**config.mk**
```make
export PLATFORM = ihp-sg13g2
export DESIGN_NAME = approx_mul_err_monitor
export DESIGN_NICKNAME = d
export VERILOG_FILES = /design/src/rtl/approx_mul_err_monitor.sv
export SDC_FILE = /design/constraint.sdc
export NUM_CORES = 1
export LEC_CHECK = 0
export ABC_CLOCK_PERIOD_IN_PS = 12980
export BUFFER_PORTS_ARGS = -buffer_cell sg13g2_buf_2
export CORE_MARGIN = 20
export CORE_UTILIZATION = 35
export CTS_BUF_LIST = sg13g2_buf_4
export DETAILED_ROUTE_END_ITERATION = 12
export SYNTH_ARGS = -nofsm -noshare
export SYNTH_HDL_FRONTEND = slang
export SYNTH_SLANG_ARGS = --single-unit
```
**constraint.sdc**
```tcl
create_clock -name clk -period 12.98 [get_ports clk]
set_clock_uncertainty 0.15 [all_clocks]
set_input_delay 1.947 -clock clk [delete_from_list [all_inputs] [get_ports clk]]
set_output_delay 1.947 -clock clk [all_outputs]
set_load 0.05 [all_outputs]
```
**src/rtl/approx_mul_err_monitor.sv**
```systemverilog
// approx_mul_err_monitor
//   Error-characterisation stage for an 8x8 approximate multiplier. Each
//   accepted sample (a, b, approx) is registered once (S1). The exact product
//   and the error distance ED = |a*b - approx| are formed from the S1
//   registers, and S2 folds ED into the window statistics. After win_len
//   samples, one result record is offered on a valid/ready handshake.
//
// Ports
//   clk, rst          rising-edge clock, asynchronous active-high reset
//   start, win_len    window start pulse (taken only in IDLE) and length
//   in_valid/in_ready sample handshake; in_a, in_b, in_approx sample payload
//   res_valid/ready   result handshake
//   res_err_cnt       samples with ED != 0
//   res_sum_ed        saturating ED sum; res_ovf is set if it ever clamped
//   res_max_ed        largest ED; res_max_a/b are operands of its first occurrence
//   busy              high whenever the FSM is not in IDLE
module approx_mul_err_monitor #(
    parameter int WIDTH  = 8,
    parameter int PWIDTH = 16,
    parameter int CNT_W  = 17,
    parameter int ACC_W  = 32
) (
    input  logic              clk,
    input  logic              rst,
    input  logic              start,
    input  logic [CNT_W-1:0]  win_len,
    input  logic              in_valid,
    output logic              in_ready,
    input  logic [WIDTH-1:0]  in_a,
    input  logic [WIDTH-1:0]  in_b,
    input  logic [PWIDTH-1:0] in_approx,
    output logic              res_valid,
    input  logic              res_ready,
    output logic [CNT_W-1:0]  res_err_cnt,
    output logic [ACC_W-1:0]  res_sum_ed,
    output logic [PWIDTH-1:0] res_max_ed,
    output logic [WIDTH-1:0]  res_max_a,
    output logic [WIDTH-1:0]  res_max_b,
    output logic              res_ovf,
    output logic              busy
);

    // One spare bit above the wider of sum and ED, so the carry out of the
    // addition can be seen and clamped.
    localparam int SW = ((ACC_W > PWIDTH) ? ACC_W : PWIDTH) + 1;
    localparam logic [SW-1:0] SUM_MAX = SW'({ACC_W{1'b1}});

    typedef enum logic [1:0] {IDLE, RUN, DRAIN, DONE} state_t;

    state_t state, state_nxt;

    logic [CNT_W-1:0]  win_len_q;
    logic [CNT_W-1:0]  accepted;
    logic [CNT_W-1:0]  accepted_inc;
    logic              accept;
    logic              last_accept;
    logic              start_go;

    logic              s1_vld;
    logic [WIDTH-1:0]  s1_a;
    logic [WIDTH-1:0]  s1_b;
    logic [PWIDTH-1:0] s1_approx;
    logic [PWIDTH-1:0] exact;
    logic [PWIDTH-1:0] ed;
    logic [SW-1:0]     sum_wide;
    logic              sum_sat;

    logic [CNT_W-1:0]  err_cnt;
    logic [ACC_W-1:0]  sum_ed;
    logic [PWIDTH-1:0] max_ed;
    logic [WIDTH-1:0]  max_a;
    logic [WIDTH-1:0]  max_b;
    logic              ovf;

    assign accept       = in_valid & in_ready;
    assign accepted_inc = accepted + 1'b1;
    assign last_accept  = accept && (accepted_inc == win_len_q);
    assign start_go     = (state == IDLE) && start;

    // ---------------- FSM: state register ----------------
    always_ff @(posedge clk or posedge rst) begin
        if (rst) state <= IDLE;
        else     state <= state_nxt;
    end

    // ---------------- FSM: next state ----------------
    always_comb begin
        state_nxt = state;
        case (state)
            IDLE:  if (start) state_nxt = (win_len == '0) ? DONE : RUN;
            RUN:   if (last_accept) state_nxt = DRAIN;
            // The last sample is still in S1 on the first DRAIN cycle. Wait
            // until it has been folded into the accumulators.
            DRAIN: if (!s1_vld) state_nxt = DONE;
            DONE:  if (res_ready) state_nxt = IDLE;
            default: state_nxt = IDLE;
        endcase
    end

    // ---------------- FSM: outputs (registered state only) ----------------
    always_comb begin
        in_ready  = (state == RUN) && (accepted < win_len_q);
        res_valid = (state == DONE);
        busy      = (state != IDLE);
    end

    // ---------------- window length / accept counter ----------------
    always_ff @(posedge clk or posedge rst) begin
        if (rst) begin
            win_len_q <= '0;
            accepted  <= '0;
        end else if (start_go) begin
            win_len_q <= win_len;
            accepted  <= '0;
        end else if (accept) begin
            accepted  <= accepted_inc;
        end
    end

    // ---------------- S1: sample register ----------------
    always_ff @(posedge clk or posedge rst) begin
        if (rst) begin
            s1_vld    <= 1'b0;
            s1_a      <= '0;
            s1_b      <= '0;
            s1_approx <= '0;
        end else begin
            s1_vld <= accept;
            if (accept) begin
                s1_a      <= in_a;
                s1_b      <= in_b;
                s1_approx <= in_approx;
            end
        end
    end

    assign exact    = {{(PWIDTH-WIDTH){1'b0}}, s1_a} * {{(PWIDTH-WIDTH){1'b0}}, s1_b};
    assign ed       = (exact >= s1_approx) ? (exact - s1_approx) : (s1_approx - exact);
    assign sum_wide = SW'(sum_ed) + SW'(ed);
    assign sum_sat  = (sum_wide > SUM_MAX);

    // ---------------- S2: window accumulators ----------------
    always_ff @(posedge clk or posedge rst) begin
        if (rst) begin
            err_cnt <= '0;
            sum_ed  <= '0;
            max_ed  <= '0;
            max_a   <= '0;
            max_b   <= '0;
            ovf     <= 1'b0;
        end else if (start_go) begin
            err_cnt <= '0;
            sum_ed  <= '0;
            max_ed  <= '0;
            max_a   <= '0;
            max_b   <= '0;
            ovf     <= 1'b0;
        end else if (s1_vld) begin
            if (ed != '0) err_cnt <= err_cnt + 1'b1;
            sum_ed <= sum_sat ? {ACC_W{1'b1}} : sum_wide[ACC_W-1:0];
            if (sum_sat) ovf <= 1'b1;
            // A strict compare keeps the first sample on a tie. It also keeps
            // max_a and max_b at zero while every ED is zero.
            if (ed > max_ed) begin
                max_ed <= ed;
                max_a  <= s1_a;
                max_b  <= s1_b;
            end
        end
    end

    assign res_err_cnt = err_cnt;
    assign res_sum_ed  = sum_ed;
    assign res_max_ed  = max_ed;
    assign res_max_a   = max_a;
    assign res_max_b   = max_b;
    assign res_ovf     = ovf;

endmodule

```
==> impl_metrics.toml, run 1 <==
[critical_path]
slowest_stage = "a221oi_1"
timing.setup.critical_path_class = "flop to flop"
reg2regPathDepth = 36
timing.critical_path.mode_cell = "o21ai_1"
critical_path_fanouts_max = 8
ff_to_ff_end = "res_sum_ed[6]"
r2r_start = "s1_a[2]"
critical_path_end_type = "flop"
max_stage_delay_ns = 0.44
start_kind = "flop"
r2r_setup_slack_ns = 5.70
worst-endpoint-required_ns = 13.10
worst-endpoint-arrival_ns = 7.40

[die]
row_count = 70
core_area_um2 = 71380
fp.dieArea_um2 = 96060
floorplan.die.width_um = 309.9
die_boundary_height_um = 309.9
boundaryPins = 139
nWellTaps = 0
initial_utilization = 0.3573

[worst_hold_path]
timing.hold.worst.class = "flop to flop"
worst_hold_startpoint = "res_ovf"
worstHoldEndpoint = "res_ovf"
holdPathStages = 2

[routing]
detail_route.vias_per_cell = 6.463
routedLengthmetal2_um = 26800
first_pass_iters = 4
initial_drc_count = 727
detail_route.drc_violations = 0
wl_metal3_um = 26120
drt-wirelength-per-cell_um = 27.64
antenna_violating_nets_post_route = 0
routed_wl_um = 54700
dr_wl_metal4_um = 1782
detailroute.via_count = 12790

[global_route]
via_count_of_the_first_global_routing_pass = 12950
global_route_overflow = 0
grt_start_max_net_pins = 17
initial_antenna_violation_count = 0
grt_first_pass_wirelength_um = 85000
groute.usage.overall = 0.07299

[final_layout]
final_layout_size_suffix_gt1_frac = 0.1147
finish.net_count = 2026
area.growth.synth_to_final_pct = 2.412
num_antenna_cells = 0
final_cell_utilization_of_the_core = 0.3659

[synthesis]
ys_seq_elements = 151
post_synthesis_area_per_instance_um2 = 13.47
synth_seq_area_share = 0.2901
post_synth_most_frequent_cells = "nand2_1, xnor2_1, buf_1"
synthesis.area_um2 = 25500
synth_largest_area_cell = "dfrbpq_1"
synth.yosys.warnings = 1
synth.distinct_cells = 35
synthesis.nets = 1947
postSynth.topFlopCell = "dfrbpq_1"
synth_top_cell_area_share = 0.2901
yosysMostFrequentCell = "nand2_1"
synth_top_cells_by_area = "dfrbpq_1, xnor2_1, mux2_1"
synthCells = 1893

[status]
outcome = "complete, but fails checks"
failed_checks = "max-fanout violations"

[sta]
fin_crit_ns = 7.280
maxClockFrequency_ghz = 0.1374
report.final.slew_viol_count = 0
drv_fanout = 1
timing.setup.tns_ns = 0
grt_setup_unrepaired = "false"
setup_viol = 0
max-slew-margin-rel = 0.8134
post-route-period-util = 0.5608
timing.final.hold_violations = 0
max_slew.worst_pin.slew_ns = 0.4678

[clock_tree]
clk_path_buf_depth = 3
cts-hold-fix-buffers = 0
clock_slew_at_reported_path_ffs_ns = 0.04
insertion_delay_ns = 0.41
h-tree-depth = 5
cts_resized = 0
cts.root.buffer_cell = "buf_4"
clock_sink_count = 151
tritoncts_clock_tree = "done"
num_cts_buffers = 49
cts_setup_buffers = 0

[placed_design]
hpwl_detailed_um = 44820
routabilityCongestion = 0.5216
numPortBuffers = 138

[flow_run]
max_cap_viol_count = 0
## worst max-delay path, delay by kind of cell (launching register included)
kind                      cells  cell delay (ns)
AOI/OAI and AO/OA            20             3.88
and+or+nand+nor               5             0.71
buffers and inverters         5             1.07
DFF                           1             0.24
xor gates and xnor gates      5             0.95
muxes                         1             0.13
## per-layer routing
metal   track usage  part of all wire
Metal3       0.1258              0.48
Metal2       0.1682              0.49
Metal4     0.002112             0.033
Metal5            0                 0
## stage by stage
step	cells	hold WS (ns)	cell area, µm²	setup slack, ns
2_1_floorplan	1893	0.1398	25500	7.781
3_3_place_gp	1921	0.1294	25360	5.993
3_5_place_dp	1921	0.1388	25360	5.740
4_1_cts	1979	0.1514	26120	5.719
5_1_grt	1979	0.1687	26120	4.940
6_report	1979	0.1472	26120	5.700
## cell usage in the layout, fill, tap and decap left out, drive strengths merged
master / count
nand2b: 35
mux2: 101
nand3: 62
and4: 9
xnor2: 158
a21oi: 142
nor3: 38
nand3b: 10
xor2: 68
and2: 71
o21ai: 139
a21o: 47
a221oi: 29
a22oi: 36
or2: 21
and3: 22
inv: 96
dfrbpq: 151
nand4: 33
nor4: 13
or3: 10
nor2: 152
nand2: 196
or4: 8
buf: 304
nor2b: 28
## flip-flops by register name, summed over array words and instances, names as in the netlist, 16 cells and up
register,flops
accepted,17
res_err_cnt,17
res_max_ed,16
res_sum_ed,32
s1_approx,16
win_len_q,17
## cells by family (layout without fill, tap and decap cells)
| logic type | Yosys count | count (layout) | share of synthesized area |
|---|---|---|---|
| AND/OR/NAND/NOR | 708 | 708 | 0.2412 |
| AO/OA/AOI/OAI | 393 | 393 | 0.1616 |
| buffers and inverters | 314 | 400 | 0.1067 |
| XOR/XNOR | 226 | 226 | 0.1286 |
| flip-flops | 151 | 151 | 0.2901 |
| multiplexers | 101 | 101 | 0.07186 |
## worst max-delay path by stage
stage,startpoint,endpoint,slack [ns]
6_report,s1_a[2],res_sum_ed[6],5.70
2_1_floorplan,s1_a[2],res_sum_ed[10],7.78
3_3_place_gp,s1_b[7],res_sum_ed[3],5.99
5_1_grt,s1_b[4],res_sum_ed[5],4.94
4_1_cts,s1_b[7],res_sum_ed[6],5.72
3_5_place_dp,s1_b[7],res_sum_ed[0],5.74
## area by class of cell
cell class / instances / area [µm²]
clock inverter: 9 / 48.99
timing repair buffer: 255 / 2101
fill: 4713 / 45260
inverter: 87 / 473.6
clock buffer: 49 / 711.2
multi-input combinational: 1428 / 15390
sequential: 151 / 7397
Power of run 1 is left out: the tool's default activity adds up to more than one toggle a clock period on the data nets, which glitch-free logic cannot reach.
==> run 2, diff against run 1 <==
--- a/config.mk
+++ b/config.mk
@@ -5,7 +5,8 @@
 export SDC_FILE = /design/constraint.sdc
 export NUM_CORES = 1
 export LEC_CHECK = 0
-export ABC_CLOCK_PERIOD_IN_PS = 12980
+export ABC_AREA = 1
+export ABC_CLOCK_PERIOD_IN_PS = 7300
 export BUFFER_PORTS_ARGS = -buffer_cell sg13g2_buf_2
 export CORE_MARGIN = 20
 export CORE_UTILIZATION = 35
==> constraint.sdc (replaced) <==
create_clock -name clk -period 7.3 [get_ports clk]
set_clock_uncertainty 0.15 [all_clocks]
set_input_delay 1.095 -clock clk [delete_from_list [all_inputs] [get_ports clk]]
set_output_delay 1.095 -clock clk [all_outputs]
set_load 0.05 [all_outputs]
==> impl_metrics.toml, run 2 <==
[status]
outcome = "complete, but fails checks"
failed_checks = "max-fanout violations"

[global_route]
global_route_overflow = 0
initial_antenna_violation_count = 0
grt_start_max_net_pins = 17
groute.usage.overall = 0.07380
via_count_of_the_first_global_routing_pass = 11700
grt_first_pass_wirelength_um = 74480

[worst_hold_path]
timing.hold.worst.class = "flop to flop"

[clock_tree]
h-tree-depth = 5
insertion_delay_ns = 0.40
clock_sink_count = 151
clk_path_buf_depth = 3
clock_slew_at_reported_path_ffs_ns = 0.04
cts_resized = 0
num_cts_buffers = 49
cts.root.buffer_cell = "buf_4"
cts-hold-fix-buffers = 0
tritoncts_clock_tree = "done"
cts_setup_buffers = 0

[routing]
detail_route.drc_violations = 0
detail_route.vias_per_cell = 5.872
antenna_violating_nets_post_route = 0
first_pass_iters = 4
routed_wl_um = 47730
initial_drc_count = 617
detailroute.via_count = 11720
drt-wirelength-per-cell_um = 23.91

[synthesis]
synth_largest_area_cell = "dfrbpq_1"
synth_top_cell_area_share = 0.3400
yosysMostFrequentCell = "nand2_1"
synthCells = 1791
synth.distinct_cells = 34
synth_seq_area_share = 0.3400
synthesis.nets = 1845
synth_top_cells_by_area = "dfrbpq_1, nand2_1, nor2_1"
post_synthesis_area_per_instance_um2 = 12.15
synth.yosys.warnings = 1
postSynth.topFlopCell = "dfrbpq_1"
ys_seq_elements = 151
synthesis.area_um2 = 21760
post_synth_most_frequent_cells = "nand2_1, inv_1, nor2_1"

[final_layout]
area.growth.synth_to_final_pct = 8.172
most-common-layout-cells = "nand2_1, inv_1, nor2_1"
largest_reg_flops = 32
finish.net_count = 2043
layout_commonest_cell = "nand2_1"
final_layout_size_suffix_gt1_frac = 0.1393
num_antenna_cells = 0
fillerInstances = 4106

[die]
row_count = 65
initial_utilization = 0.3555
die_boundary_height_um = 289.3
floorplan.die.width_um = 289.3
boundaryPins = 139
fp.dieArea_um2 = 83710
core_area_um2 = 61210
nWellTaps = 0

[critical_path]
worst-endpoint-arrival_ns = 6.05
worst-endpoint-required_ns = 7.42
slowest_stage = "xnor2_1"
timing.critical_path.mode_cell = "nand2_1"
max_stage_delay_ns = 0.25
start_kind = "flop"
timing.setup.critical_path_class = "flop to flop"
critical_path_fanouts_max = 8
critical_path_end_type = "flop"

[placed_design]
numPortBuffers = 138
hpwl_detailed_um = 39220
routabilityCongestion = 0.5129

[sta]
drv_fanout = 1
max_slew.worst_pin.slew_ns = 0.4198
grt_setup_unrepaired = "false"
maxClockFrequency_ghz = 0.1685
report.final.slew_viol_count = 0
timing.final.hold_violations = 0
max-slew-margin-rel = 0.8326
post-route-period-util = 0.8131
fin_crit_ns = 5.935
setup_viol = 0
timing.setup.tns_ns = 0

[flow_run]
max_cap_viol_count = 0
[run 2: cell type report]
cell class              count  area (µm²)  share of cell area
flip-flops and latches    151        7397              0.3143
inverters                 256        1417             0.06021
multi-input cells        1306       12080              0.5132
clock buffers              49       711.2             0.03022
repair buffers            225        1883             0.08002
clock inverters             9       48.99            0.002081
[run 2: per-stage QoR]
| stage | cells | setup WS [ns] | area, µm² | util | hold slack [ns] |
|---|---|---|---|---|---|
| final | 1996 | 1.365 | 23540 | 0.3845 | 0.1419 |
| after global routing | 1996 | 0.7781 | 23540 | 0.3845 | 0.1581 |
| after CTS | 1996 | 1.389 | 23540 | 0.3845 | 0.1467 |
| after detailed placement | 1938 | 1.433 | 22780 | 0.3721 | 0.1350 |
| after global placement | 1938 | 1.674 | 22780 | 0.3721 | 0.1291 |
| after floorplan | 1791 | 2.767 | 21760 | - | 0.1175 |
[run 2: worst paths after layout]
path                                  from         endpoint  slack (ns)  cells past startpoint
max                                s1_a[0]     res_max_b[6]        1.36                     52
min                        res_err_cnt[16]  res_err_cnt[16]        0.14                      1
max reg2reg                        s1_a[0]     res_max_b[6]        1.36                     52
min reg2reg                res_err_cnt[16]  res_err_cnt[16]        0.14                      1
max in group asynchronous              rst          s1_b[4]        5.03                      6
min in group asynchronous              rst  res_err_cnt[10]        0.90                      2
[run 2: worst max-delay path, delay by kind of cell, from the launching register on]
kind	cells	cell delay, ns
AO/OA/AOI/OAI	9	0.75
XOR/XNOR	4	0.66
flip-flops	1	0.22
AND/OR/NAND/NOR	33	3.04
buffers and inverters	6	0.97
[run 2: kinds of logic after synthesis]
logic type	share of synthesized area
buf+inv	0.1049
compound gates	0.1083
mux	0.02418
simple gates	0.3446
xor+xnor	0.07806
flops	0.3400
[run 2: metal layers]
| metal | GRT usage | wire length, µm | vias up |
|---|---|---|---|
| Metal1 | - | - | 6165 |
| Metal2 | 0.1825 | 25220 | 5251 |
| Metal3 | 0.1186 | 20920 | 298 |
| Metal4 | 0.0007140 | 1567 | 6 |
| Metal5 | 0 | 12 | - |
Power of run 2 is left out for the same reason.
==> run 3, diff against run 2 <==
--- a/config.mk
+++ b/config.mk
@@ -5,8 +5,8 @@
 export SDC_FILE = /design/constraint.sdc
 export NUM_CORES = 1
 export LEC_CHECK = 0
-export ABC_AREA = 1
-export ABC_CLOCK_PERIOD_IN_PS = 7300
+export ABC_AREA = 0
+export ABC_CLOCK_PERIOD_IN_PS = 5900
 export BUFFER_PORTS_ARGS = -buffer_cell sg13g2_buf_2
 export CORE_MARGIN = 20
 export CORE_UTILIZATION = 35
==> constraint.sdc (replaced) <==
create_clock -name clk -period 5.9 [get_ports clk]
set_clock_uncertainty 0.15 [all_clocks]
set_input_delay 0.885 -clock clk [delete_from_list [all_inputs] [get_ports clk]]
set_output_delay 0.885 -clock clk [all_outputs]
set_load 0.05 [all_outputs]
==> impl_metrics.toml, run 3 (same netlist as run 1, synthesis figures left out) <==
[sta]
maxClockFrequency_ghz = 0.1795
report.final.slew_viol_count = 0
timing.setup.tns_ns = 0
post-route-period-util = 0.9444
timing.final.hold_violations = 0
fin_crit_ns = 5.572
setup_viol = 0
drv_fanout = 1
max-slew-margin-rel = 0.8204
max_slew.worst_pin.slew_ns = 0.4504

[die]
die_boundary_height_um = 309.9
initial_utilization = 0.3573
row_count = 70
boundaryPins = 139
nWellTaps = 0
core_area_um2 = 71380
floorplan.die.width_um = 309.9
fp.dieArea_um2 = 96060

[placed_design]
routabilityCongestion = 0.5298
placed_cell_area_um2 = 25790
numPortBuffers = 138
hpwl_detailed_um = 45250

[routing]
antenna_violating_nets_post_route = 0
drt-wirelength-per-cell_um = 27.00
detail_route.drc_violations = 0
routed_wl_um = 56220
detailroute.via_count = 13120
detail_route.vias_per_cell = 6.304
initial_drc_count = 605
first_pass_iters = 5

[final_layout]
layout_commonest_cell = "nand2_1"
final_cell_area_um2 = 27090
most-common-layout-cells = "nand2_1, buf_1, buf_2"
finish.net_count = 2129
num_antenna_cells = 0
final_layout_size_suffix_gt1_frac = 0.1369
area.growth.synth_to_final_pct = 6.239
largest_reg_flops = 32

[global_route]
grt_first_pass_wirelength_um = 85890
initial_antenna_violation_count = 0
via_count_of_the_first_global_routing_pass = 13070
groute.usage.overall = 0.07388
global_route_overflow = 0
grt_start_max_net_pins = 17

[clock_tree]
insertion_delay_ns = 0.42
clock_sink_count = 151
num_cts_buffers = 49
clk_path_buf_depth = 3
cts.root.buffer_cell = "buf_4"
cts-hold-fix-buffers = 0
clock_slew_at_reported_path_ffs_ns = 0.04
h-tree-depth = 5
tritoncts_clock_tree = "done"

[critical_path]
worst-endpoint-arrival_ns = 5.71
critical_path_end_type = "flop"
timing.setup.critical_path_class = "flop to flop"
critical_path_fanouts_max = 8
worst-endpoint-required_ns = 6.04
slowest_stage = "dfrbpq_1"
start_kind = "flop"
path_buf_inv = 9
critical-path-top-delay-family = "compound AO/OA/AOI/OAI gates"
timing.critical_path.mode_cell = "buf_2"
max_stage_delay_ns = 0.24

[flow_run]
max_cap_viol_count = 0

[worst_hold_path]
timing.hold.worst.class = "flop to flop"

[status]
failed_checks = "max-fanout violations"
outcome = "complete, but fails checks"
==> run 3: tightest hold or removal path, cell delays in order, from the launching register on <==
cell and delay (ns):
dfrbpq_1 0.18, inv_1 0.03, a21oi_1 0.05
==> run 3: per-layer routing <==
metal	track usage	up-vias	wire length [µm]
Metal2	0.1739	5992	28290
Metal4	0.0006160	0	1816
Metal3	0.1256	335	26110
Metal5	0	-	0
Metal1	-	6797	-
==> run 3: per-stage QoR <==
step / hold slack (ns) / instances / setup WS (ns) / util
2_1_floorplan: 0.1398 / 1893 / 0.7015 / -
3_3_place_gp: 0.1334 / 1971 / 0.2799 / 0.3613
3_5_place_dp: 0.1402 / 1971 / 0.08320 / 0.3613
4_1_cts: 0.1528 / 2029 / 0.06658 / 0.3720
5_1_grt: 0.1663 / 2082 / -0.05007 / 0.3796
6_report: 0.1465 / 2082 / 0.3280 / 0.3796
==> run 3: layout make-up <==
type | count | area [µm²]
Inverter | 87 | 475.4
Timing Repair Buffer | 358 | 3028
Sequential cell | 151 | 7408
Multi-Input combinational cell | 1428 | 15420
Clock inverter | 9 | 48.99
Fill cell | 4656 | 44280
Clock buffer | 49 | 711.2
==> run 3: repair_timing <==
item	4_1_cts	5_1_grt
setup buffers	0	53
setup endpoints to repair	0	65
gates resized for setup	0	34
==> run 3: worst paths after layout <==
check                             start              to  slack [ns]  cells past startpoint
min in group asynchronous           rst   win_len_q[11]        0.61                      2
worst max-delay path            s1_a[1]  res_max_ed[10]        0.33                     39
worst min-delay path            res_ovf         res_ovf        0.15                      2
worst min register to register  res_ovf         res_ovf        0.15                      2
worst max register to register  s1_a[1]  res_max_ed[10]        0.33                     39
max in group asynchronous           rst   s1_approx[15]        3.66                      7
Power of run 3 is left out for the same reason.
